===== config.mk =====
export PLATFORM = asap7
export DESIGN_NAME = vecmul_channel_scheduler
export DESIGN_NICKNAME = d
export VERILOG_FILES = /design/src/rtl/vecmul_channel_scheduler.sv
export SDC_FILE = /design/constraint.sdc
export NUM_CORES = 1
export LEC_CHECK = 0
export BUFFER_PORTS_ARGS = -buffer_cell BUFx4_ASAP7_75t_R
export CAP_MARGIN = 10
export CORE_MARGIN = 1
export CORE_UTILIZATION = 30
export CORNER = BC
export CTS_CLUSTER_DIAMETER = 25
export CTS_CLUSTER_SIZE = 30
export DETAILED_ROUTE_END_ITERATION = 10
export HOLD_SLACK_MARGIN = 6.0
export PLACE_DENSITY_LB_ADDON = 0.12
export SYNTH_ARGS = -nofsm -noshare
export SYNTH_HDL_FRONTEND = slang
export SYNTH_SLANG_ARGS = --single-unit

===== constraint.sdc =====
# times in ps, capacitances in fF
create_clock -name clk -period 1175 [get_ports clk]
set_input_delay 58.75 -clock clk [delete_from_list [all_inputs] [get_ports clk]]
set_output_delay 58.75 -clock clk [all_outputs]
set_load 3 [all_outputs]

===== src/rtl/vecmul_channel_scheduler.sv =====
// vecmul_channel_scheduler
//
// Time-multiplexes one shared vector-multiply datapath across every output
// channel of a layer. A feature vector is accepted and held on the datapath
// inputs. The weight/bias ROM address then steps through the channels, one
// per cycle. A tagged valid pipeline of depth ROM_LATENCY+DP_LATENCY follows
// each issued channel to the point where its result appears on dp_result.
// That result is written into out_vector[tag]. The completed vector is then
// presented with a valid/ready handshake.
//
// Ports
//   clk         rising-edge clock
//   reset       asynchronous active-high reset; clears all state
//   in_valid    feature vector offered
//   in_ready    block can accept a vector (IDLE only)
//   in_feature  INPUT_DIM x (PRECISION+1) signed feature vector
//   dp_feature  held feature vector driven to the datapath
//   wrom_en     weight/bias ROM read strobe
//   wrom_addr   channel index being read (0 whenever wrom_en=0)
//   dp_result   requantised datapath result, PRECISION bits
//   out_valid   out_vector complete
//   out_ready   consumer accepts out_vector
//   out_vector  OUTPUT_DIM x PRECISION results, index = channel
//   busy        block is not IDLE
module vecmul_channel_scheduler #(
  parameter int INPUT_DIM   = 4,
  parameter int OUTPUT_DIM  = 16,
  parameter int PRECISION   = 8,
  parameter int ROM_LATENCY = 1,
  parameter int DP_LATENCY  = 4
) (
  input  logic                                   clk,
  input  logic                                   reset,
  input  logic                                   in_valid,
  output logic                                   in_ready,
  input  logic signed [INPUT_DIM-1:0][PRECISION:0] in_feature,
  output logic signed [INPUT_DIM-1:0][PRECISION:0] dp_feature,
  output logic                                   wrom_en,
  output logic [$clog2(OUTPUT_DIM)-1:0]          wrom_addr,
  input  logic [PRECISION-1:0]                   dp_result,
  output logic                                   out_valid,
  input  logic                                   out_ready,
  output logic [OUTPUT_DIM-1:0][PRECISION-1:0]   out_vector,
  output logic                                   busy
);

  localparam int L  = ROM_LATENCY + DP_LATENCY;
  localparam int AW = $clog2(OUTPUT_DIM);
  localparam logic [AW-1:0] LAST_CH = AW'(OUTPUT_DIM - 1);

  typedef enum logic [1:0] {
    ST_IDLE,
    ST_ISSUE,
    ST_DRAIN,
    ST_OUTPUT
  } state_t;

  state_t state_reg, state_next;

  // wrom_addr_reg doubles as the channel counter while issuing.
  logic          wrom_en_reg,   wrom_en_next;
  logic [AW-1:0] wrom_addr_reg, wrom_addr_next;
  logic          in_ready_reg,  in_ready_next;
  logic          out_valid_reg, out_valid_next;
  logic          busy_reg,      busy_next;
  logic          load_feature;

  logic signed [INPUT_DIM-1:0][PRECISION:0] dp_feature_reg;
  logic [OUTPUT_DIM-1:0][PRECISION-1:0]     out_vector_reg;

  // Tagged valid pipeline; stage L-1 lines up with dp_result.
  logic [L-1:0]  sr_valid_reg;
  logic [AW-1:0] sr_tag_reg [L];

  logic sr_out_valid;
  logic last_exit;

  assign sr_out_valid = sr_valid_reg[L-1];
  // Channels leave the pipeline in issue order, so the final channel leaving
  // means nothing else is in flight.
  assign last_exit    = sr_out_valid && (sr_tag_reg[L-1] == LAST_CH);

  // ---------------------------------------------------------------- FSM
  always_ff @(posedge clk or posedge reset) begin
    if (reset) begin
      state_reg     <= ST_IDLE;
      wrom_en_reg   <= 1'b0;
      wrom_addr_reg <= '0;
      in_ready_reg  <= 1'b1;
      out_valid_reg <= 1'b0;
      busy_reg      <= 1'b0;
    end else begin
      state_reg     <= state_next;
      wrom_en_reg   <= wrom_en_next;
      wrom_addr_reg <= wrom_addr_next;
      in_ready_reg  <= in_ready_next;
      out_valid_reg <= out_valid_next;
      busy_reg      <= busy_next;
    end
  end

  // Outputs are computed from the next state so that they are registered
  // and line up with the state they describe.
  always_comb begin
    state_next     = state_reg;
    wrom_en_next   = 1'b0;
    wrom_addr_next = '0;
    load_feature   = 1'b0;
    case (state_reg)
      ST_IDLE: begin
        if (in_valid) begin
          load_feature   = 1'b1;
          state_next     = ST_ISSUE;
          wrom_en_next   = 1'b1;
          wrom_addr_next = '0;
        end
      end
      ST_ISSUE: begin
        if (wrom_addr_reg == LAST_CH) begin
          state_next = ST_DRAIN;
        end else begin
          wrom_en_next   = 1'b1;
          wrom_addr_next = wrom_addr_reg + AW'(1);
        end
      end
      ST_DRAIN: begin
        if (last_exit) begin
          state_next = ST_OUTPUT;
        end
      end
      ST_OUTPUT: begin
        if (out_ready) begin
          state_next = ST_IDLE;
        end
      end
      default: state_next = ST_IDLE;
    endcase
    in_ready_next  = (state_next == ST_IDLE);
    busy_next      = (state_next != ST_IDLE);
    out_valid_next = (state_next == ST_OUTPUT);
  end

  // ------------------------------------------------------- feature hold
  always_ff @(posedge clk or posedge reset) begin
    if (reset) begin
      dp_feature_reg <= '0;
    end else if (load_feature) begin
      dp_feature_reg <= in_feature;
    end
  end

  // ------------------------------------------------ tagged valid pipeline
  // The issue registers feed stage 0 directly. An idle cycle pushes
  // valid=0 with tag 0.
  generate
    for (genvar gi = 0; gi < L; gi++) begin : g_stage
      if (gi == 0) begin : g_head
        always_ff @(posedge clk or posedge reset) begin
          if (reset) begin
            sr_valid_reg[0] <= 1'b0;
            sr_tag_reg[0]   <= '0;
          end else begin
            sr_valid_reg[0] <= wrom_en_reg;
            sr_tag_reg[0]   <= wrom_addr_reg;
          end
        end
      end else begin : g_body
        always_ff @(posedge clk or posedge reset) begin
          if (reset) begin
            sr_valid_reg[gi] <= 1'b0;
            sr_tag_reg[gi]   <= '0;
          end else begin
            sr_valid_reg[gi] <= sr_valid_reg[gi-1];
            sr_tag_reg[gi]   <= sr_tag_reg[gi-1];
          end
        end
      end
    end
  endgenerate

  // ---------------------------------------------------- result capture
  // Entries persist across vectors. Every channel is rewritten before the
  // next out_valid, so no clearing is needed.
  generate
    for (genvar gi = 0; gi < OUTPUT_DIM; gi++) begin : g_slot
      always_ff @(posedge clk or posedge reset) begin
        if (reset) begin
          out_vector_reg[gi] <= '0;
        end else if (sr_out_valid && (sr_tag_reg[L-1] == AW'(gi))) begin
          out_vector_reg[gi] <= dp_result;
        end
      end
    end
  endgenerate

  assign in_ready   = in_ready_reg;
  assign dp_feature = dp_feature_reg;
  assign wrom_en    = wrom_en_reg;
  assign wrom_addr  = wrom_addr_reg;
  assign out_valid  = out_valid_reg;
  assign out_vector = out_vector_reg;
  assign busy       = busy_reg;

endmodule

Yosys cells after proc, flatten, opt, wreduce, memory -nomap -nowiden
Index checks and enable logic that the tools add are counted.
{ "totals": {"reg_bits": 199, "in_bits": 48, "out_inout_bits": 172} }
{ "classes": {"n_addsub": 1, "n_eq_ne": 20, "n_mux": 11, "reduce_logical": 20} }
{ "op_table": {"columns": ["cell", "n"], "rows": [
  ["== test 4 bit (second input constant)", 9],
  ["== test 4 x 3 -> 1 bit (second input constant)", 4],
  ["logical AND 1 bit", 16],
  ["== test 4 x 2 -> 1 bit (second input constant)", 2],
  ["two-way mux 2 bit", 4],
  ["two-way mux 4 bit", 2],
  ["case mux 2 bit (4 select lines)", 1],
  ["== test 2 bit (second input constant)", 3],
  ["adder 4 x 1 -> 4 bit (second input constant)", 1],
  ["== test 4 x 1 -> 1 bit (second input constant)", 1],
  ["zero test 2 bit", 2],
  ["zero test 4 bit", 1],
  ["two-way mux 1 bit", 3],
  ["== test 2 x 1 -> 1 bit (second input constant)", 1],
  ["case mux 1 bit (2 select lines)", 1],
  ["nonzero test 2 bit", 1]
]} }

Longest topological paths before layout
Gate-level depths: netlist (run 1).
{ "depth": {"ltp_word": 5, "depth_mapped": 7, "depth_no_buf": 4} }

Worst setup path after synthesis (run 1)
No wires, ideal clock.
{ "synth_timing": {"path_type": "register to register", "start": "reg sr_valid_reg[4] (netlist: sr_out_valid)", "end": "reg out_vector_reg, in the netlist out_vector[104]", "setup_ps": 14.7, "t_arrival_ps": 162.0, "required_ps": 1160.3, "setup_slack_ps": 998.3, "path_stages_with_launch": 7, "n_path_buf": 3, "period_less_slack_ps": 176.7, "path_cell_list": "DFFASRHQNx1 -> BUFx3 -> OR5x1 -> BUFx3 -> BUFx6f -> NAND2x1 -> OA21x2"} }
{ "synth_between": {"elab_chain_cells": 1} }
{ "synth_lines": {"columns": ["item", "line_no", "rtl"], "rows": [
  ["from (decl)", "72", "logic [L-1:0] sr_valid_reg;"],
  ["from (signal, indexed assignment)", "173", "sr_valid_reg[gi] <= sr_valid_reg[gi-1];"],
  ["logical AND 1 bit", "189", "end else if (sr_out_valid && (sr_tag_reg[L-1] == AW'(gi))) begin"],
  ["to (signal, indexed assignment)", "190", "out_vector_reg[gi] <= dp_result;"],
  ["to (decl)", "69", "logic [OUTPUT_DIM-1:0][PRECISION-1:0] out_vector_reg;"]
]} }
No other way between the ends.
A chain may end at the register's enable or synchronous reset.

Worst setup path after layout (run 1)
{ "layout_timing": {"start": "reg state_reg[1]", "end": "reg state_reg[0]"} }
{ "layout_between": {"elab_chain_cells": 2, "elab_cells_between_ends": 5} }
{ "layout_lines": {"columns": ["item", "line_no", "rtl"], "rows": [
  ["from (decl)", "58", "state_t state_reg, state_next;"],
  ["from (signal assigned)", "93", "state_reg <= state_next;"],
  ["== test 2 bit, or another cell as far along", "109", "case (state_reg)"],
  ["case mux 2 bit (4 select lines) (*)", "109", null],
  ["named net state_next[0]", "58", null]
]} }
The timed path passes the listed nets; every way through them passes the cells marked *.

==> results of run 1 <==
cells by family (layout without fill, tap and decap cells):
family / count (synthesis) / in the layout / synth area share
xor+xnor: 1 / 1 / 0.00128
flops: 199 / 199 / 0.602
buf+inv: 252 / 453 / 0.116
other cells: 1 / 199 / 0.000349
compound gates: 169 / 169 / 0.137
simple gates: 196 / 196 / 0.143
path summary, 6_finish.rpt:
path	startpoint	endpoint	slack, ps	depth (start not counted)
worst min register to register	sr_tag_reg[12]	sr_tag_reg[8]	29	1
worst max-delay path	state_reg[1]	state_reg[0]	915	4
worst min-delay path	reset	dp_feature[18]	13	2
min in group clk	in_valid	busy	16	3
worst max register to register	state_reg[1]	state_reg[0]	915	4
max in group asynchronous	reset	out_vector[75]	1026	3
critical path, delay by kind of cell (launching register included):
family	cells	cell delay, ps
flip-flops	1	70
AND/OR/NAND/NOR	2	80
buffers and inverters	1	58
AO/OA/AOI/OAI	1	32
per-stage QoR:
stage | power [W] | setup WS (ps) | util | hold WS [ps] | cells
finish | 0.00116 | 915 | 0.388 | 12.7 | 1367
global route | 0.00120 | 898 | 0.388 | 11.4 | 1367
CTS | 0.00117 | 919 | 0.388 | 12.9 | 1367
detailed placement | 0.000962 | 919 | 0.376 | 31.1 | 1336
global placement | 0.000962 | 916 | 0.376 | 31.0 | 1336
floorplan | 0.000795 | 601 | - | 30.8 | 1016
routing by layer:
| layer | wire length, µm | global-route usage | part of all wire |
|---|---|---|---|
| M4 | 304 | 0.0388 | 0.11 |
| M5 | 90 | 0.0217 | 0.032 |
| M7 | 0 | 0 | 0 |
| M2 | 1190 | 0.162 | 0.42 |
| M6 | 0 | 0 | 0 |
| M3 | 1260 | 0.122 | 0.44 |
area by class of cell:
cell class,instances,area [µm²],area share
multi-input combinational,366,35.3,0.220
clock buffer,26,4.77,0.0297
tie,199,8.70,0.0542
tap,150,4.37,0.0273
sequential,199,75.4,0.470
inverter,201,8.91,0.0555
clock inverter,5,0.408,0.00254
timing repair buffer,221,22.6,0.141
power breakdown:
part	internal [W]	leakage, nW	total, W	switching [W]
sequential	0.000369	22.3	0.000434	0.0000650
clock	0.000114	4.74	0.000206	0.0000922
combinational	0.000281	50.4	0.000518	0.000237
cell usage in the layout, fill, tap and decap left out, types with 2 or more instances in the layout:
master | synthesis | final
BUFx12 | 0 | 4
TIEHIx1 | 1 | 199
OR5x1 | 12 | 12
AO21x1 | 2 | 2
AND3x1 | 5 | 5
OR4x1 | 4 | 4
INVx3 | 1 | 4
NAND2x1 | 130 | 130
DFFASRHQNx1 | 199 | 199
INVx4 | 0 | 3
OR2x2 | 38 | 38
BUFx10 | 0 | 16
OA21x2 | 166 | 166
BUFx2 | 14 | 4
INVx2 | 4 | 4
NOR2x1 | 2 | 2
INVx1 | 196 | 195
BUFx4 | 0 | 220
==> impl_results.md, run 1 <==
* RePlAce Congestion at between 0.5 and 0.6
* Maximum fanout along the worst path at 37
* # hold bufs at CTS at 0
* 1st-iter DRT viols at 122
* Num ports at 220
* Syn Area/Cell at 0.153 µm²
* PwrDens at 7210 mW/mm²
* CTS Root Buffer Type: BUFx4
* Max VDD drop at 0.00168 V
* Finished Cell Area at 160 µm²
* Clk sink count at around 200
* Clock H-tree levels at 4
* Mapped Cells at ~820
* Setup TNS at 0 ps
* Synth async-reset ratio at 1.00
* TritonCTS buffer count at 17
* First-pass DRT Iterations at 4
* Clock period minus final worst setup slack at 260 ps
* Worst min path class: in2async
* Total GRT Usage at 0.0693
* DRC viols at 0
* Pleak at just under 80 nW
* Floorplan row count at 75
* Period utilization at 0.221
* Placed cell areas at 155 µm²
* Prevailing post-synth register cell: DFFASRHQNx1
* Die X at 22.4 µm
* Post-CTS setup buffers at 0
* Core Region at 413 µm²
* Critical Path RT at 1237 ps
* Total global routing overflow at 0
* Max_cap viols at 0
* Count leader, synth: DFFASRHQNx1
* Area Overhead vs Synth at 28.0%
* Status: complete, no violations
* Via count at 8167
* CP Cell Sequence: NAND3x2 -> INVx2 -> AO21x1 -> OR2x6
* Final Hold Viols at 0
* Vias in the first global route at 7397
* Clk slew on worst S/H paths at ~18 ps
* # diodes at 0
* Final setup viols at 0
* Final setup skew at 4.59 ps
* Max transition margin at 0.125
* Setup CP Type: reg2reg
* Vias/cell at 5.97
* Fill cell count at 2063
* Die height at 22.4 µm
* RSZ-0062 raised after global routing: false
* Fmax at between 3 and 4 GHz
* Startpoint types: flip-flop
* CP max stage delay at 70 ps
* Die ar. at 504 µm²
* I/O Buffers at 219
* Yosys top cell by area: DFFASRHQNx1
* Number of synthesized register bits at 199
* Yosys warns at 1
* Mapped Area at roughly 130 µm²
* Sequential fraction of the synthesis area at 0.602
* Final ANT Viol Nets at 0
* Actual slew at the worst max-slew pin at 280 ps
* Main area contributors after synthesis: DFFASRHQNx1, OA21x2, NAND2x1
* Final nets at 1253
* Max stage delay cell, worst path: DFFASRHQNx1
* Worst-skew pair later-pin latency at 66 ps
* Post-CTS sizing at 0
* Layout cell share with drive strength beyond 1 at 0.384
* Max Slew Vio Count at 0
* Commonest cells post-synth: DFFASRHQNx1, INVx1, OA21x2
* Largest net degree at the start of global routing at 111
* Drt wl/cell at 2.08 µm
* WL final at 2840 µm
* Worst Setup End Kind: flip-flop
* Distinct cell type count after synthesis at 23
* Maximum clock path buffer count at 2
* Max FFs per register at 128
* First-pass GRT wire length at ~4300 µm
* Hpwl dp at roughly 1900 µm
* TritonCTS clock tree: built
* Initial Util at 0.303
* CP arrival at 321 ps
* Synth top area share at 0.602
Note: power is estimated with default switching activity, not from simulation.
==> inputs of run 2 (changes only) <==
==> constraint.sdc (replaced) <==
# times in ps, capacitances in fF
create_clock -name clk -period 271 [get_ports clk]
set_input_delay 13.55 -clock clk [delete_from_list [all_inputs] [get_ports clk]]
set_output_delay 13.55 -clock clk [all_outputs]
set_load 3 [all_outputs]
==> impl_results.md, run 2 (synthesis gave the netlist of run 1 again) <==
* Status: complete, no violations
* Worst Setup End Kind: flip-flop
* Max FFs per register at 128 (unchanged)
* Startpoint types: flip-flop
* RSZ-0062 raised after global routing: false
* Worst min path class: in2reg
* WL final at 3030 µm (+6.4%)
* Max VDD drop at 0.00785 V (+370%)
* Drt wl/cell at 2.00 µm (-3.9%)
* Total GRT Usage at 0.0741 (+0.00482)
* Fmax at 4.65 GHz (+21%)
* Hold_ws at 12.3 ps (-0.415 ps)
* Placed insts at 1345 (+0.67%)
* Most common cell after layout, fill and taps aside: BUFx4
* Hold Crit Start: in_feature[5]
* Hold Crit Depth at 6
* First-pass GRT wire length at 4610 µm (+7.8%)
* Die height at 22.4 µm (unchanged)
* Clock period minus final worst setup slack at 215 ps (-44.9 ps)
* Max_cap viols at 0 (unchanged)
* Vias/cell at 5.81 (-2.7%)
* CP Cell Sequence: INVx3 -> OR5x1 -> NAND2x1 -> OA21x2
* Worst Hold Endpoint: dp_feature[5]
* Num ports at 220 (unchanged)
* Die X at 22.4 µm (unchanged)
* Pleak at 86.0 nW (+11%)
* M2 wire length at 1250 µm (+5.0%)
* Floorplan row count at 75 (unchanged)
* Finished Cell Area at 172 µm² (+7.0%)
* Max transition margin at 0.643 (+0.518)
* Worst-skew pair later-pin latency at 65 ps (about the same)
* Hpwl dp at 2040 µm (+4.9%)
* Maximum clock path buffer count at 2 (unchanged)
* Setup TNS at 0 ps (unchanged)
* Setup CP Type: reg2reg
* Post-CTS sizing at 0 (unchanged)
* CP max stage delay at 74 ps (+4 ps)
* Clk sink count at 199 (unchanged)
* PwrDens at 29700 mW/mm² (+310%)
* Highest-count cells in the layout ignoring fill and taps: BUFx4, DFFASRHQNx1, TIEHIx1
* First-pass DRT Iterations at 3 (-1)
* Core Region at 413 µm² (unchanged)
* Final setup skew at 3.80 ps (-0.788 ps)
* Vias in the first global route at 8102 (+9.5%)
* Period utilization at 0.793 (+0.572)
* Fill cell count at 2146 (+4.0%)
* R2r setup slk at 56 ps (-859 ps)
* DRC viols at 0 (unchanged)
* CP arrival at 265 ps (-57 ps)
* Initial Util at 0.303 (unchanged)
* Via count at 8798 (+7.7%)
* # diodes at 0 (unchanged)
* Clk slew on worst S/H paths at 15 ps (-2 ps)
* Crit path from: sr_tag_reg[2]
* RePlAce Congestion at 0.533 (unchanged)
* Final nets at 1399 (+12%)
* Power Total at 0.00510 W (+340%)
* Fin cells at 1514 (+11%)
* TritonCTS clock tree: built
* Final ANT Viol Nets at 0 (unchanged)
* Die ar. at 504 µm² (unchanged)
* TritonCTS buffer count at 17 (unchanged)
* CTS Root Buffer Type: BUFx4
* Worst Reg-to-Reg Cells at 4 (unchanged)
* Final setup viols at 0 (unchanged)
* Largest net degree at the start of global routing at 37 (-67%)
* Routed length on M4 at 283 µm (-6.9%)
* Area Overhead vs Synth at 36.9%
* I/O Buffers at 219 (unchanged)
* Clock H-tree levels at 4 (unchanged)
* Reg-to-reg startpoint: sr_tag_reg[2]
* Placed cell areas at 156 µm² (+0.59%)
* Actual slew at the worst max-slew pin at 114 ps (-166 ps)
* 1st-iter DRT viols at 174 (+43%)
* Layout cell share with drive strength beyond 1 at 0.450 (+0.0664)
* Final Hold Viols at 0 (unchanged)
* Max stage delay cell, worst path: OR5x1
* Critical Path RT at 321 ps (-916 ps)
* Worst reg2reg endpoint: out_vector[11]
* Max Slew Vio Count at 0 (unchanged)
* M3 WL at 1400 µm (+12%)
* Total global routing overflow at 0 (unchanged)
* Maximum fanout along the worst path at 16 (-57%)
==> run 2: how the worst max path moves through the flow <==
stage,to,cells after the start
2_1_floorplan,in_ready,1
6_report,out_vector[11],4
3_5_place_dp,out_vector[21],4
3_3_place_gp,out_vector[21],4
5_1_grt,out_vector[44],3
4_1_cts,out_vector[45],3
==> run 2: cell type report <==
type,count,area [µm²],share of cell area
Sequential cell,199,75.4,0.440
Multi-Input combinational cell,366,35.3,0.206
Timing Repair Buffer,367,33.5,0.195
Inverter,201,8.92,0.0520
Tie cell,199,8.70,0.0507
Clock buffer,24,4.51,0.0262
Tap cell,150,4.37,0.0255
Clock inverter,8,0.919,0.00535
==> run 2: per-stage QoR <==
| step | utilization | worst slack [ps] |
|---|---|---|
| detailed placement | 0.378 | 61.4 |
| global placement | 0.378 | 62.8 |
| floorplan | - | 81.7 |
| global route | 0.415 | 47.1 |
| CTS | 0.415 | 57.1 |
| finish | 0.415 | 56.2 |
==> run 2: what timing repair did <==
action                                 4_1_cts  5_1_grt
setup buffers                                0        0
endpoints found under the hold margin      226        0
setup endpoints to repair                    0        0
hold buffers                               137        0
==> run 2: worst max-delay path: cells and delay by family, from the launching register on <==
family,cells,cell delay [ps]
AOI/OAI and AO/OA,1,18
buffers and inverters,1,16
and+or+nand+nor,2,95
DFF,1,63
==> run 2: power by group <==
| part | switching [W] | internal, W |
|---|---|---|
| clock | 0.000421 | 0.000475 |
| sequential | 0.000289 | 0.00160 |
| combinational | 0.00104 | 0.00127 |
==> run 2: layer usage <==
metal	vias to the layer above	track usage	part of all wire
M1	3298	-	-
M2	4981	0.171	0.41
M3	409	0.139	0.46
M4	110	0.0347	0.094
M5	0	0.0223	0.029
M6	0	0	0
M7	-	0	0
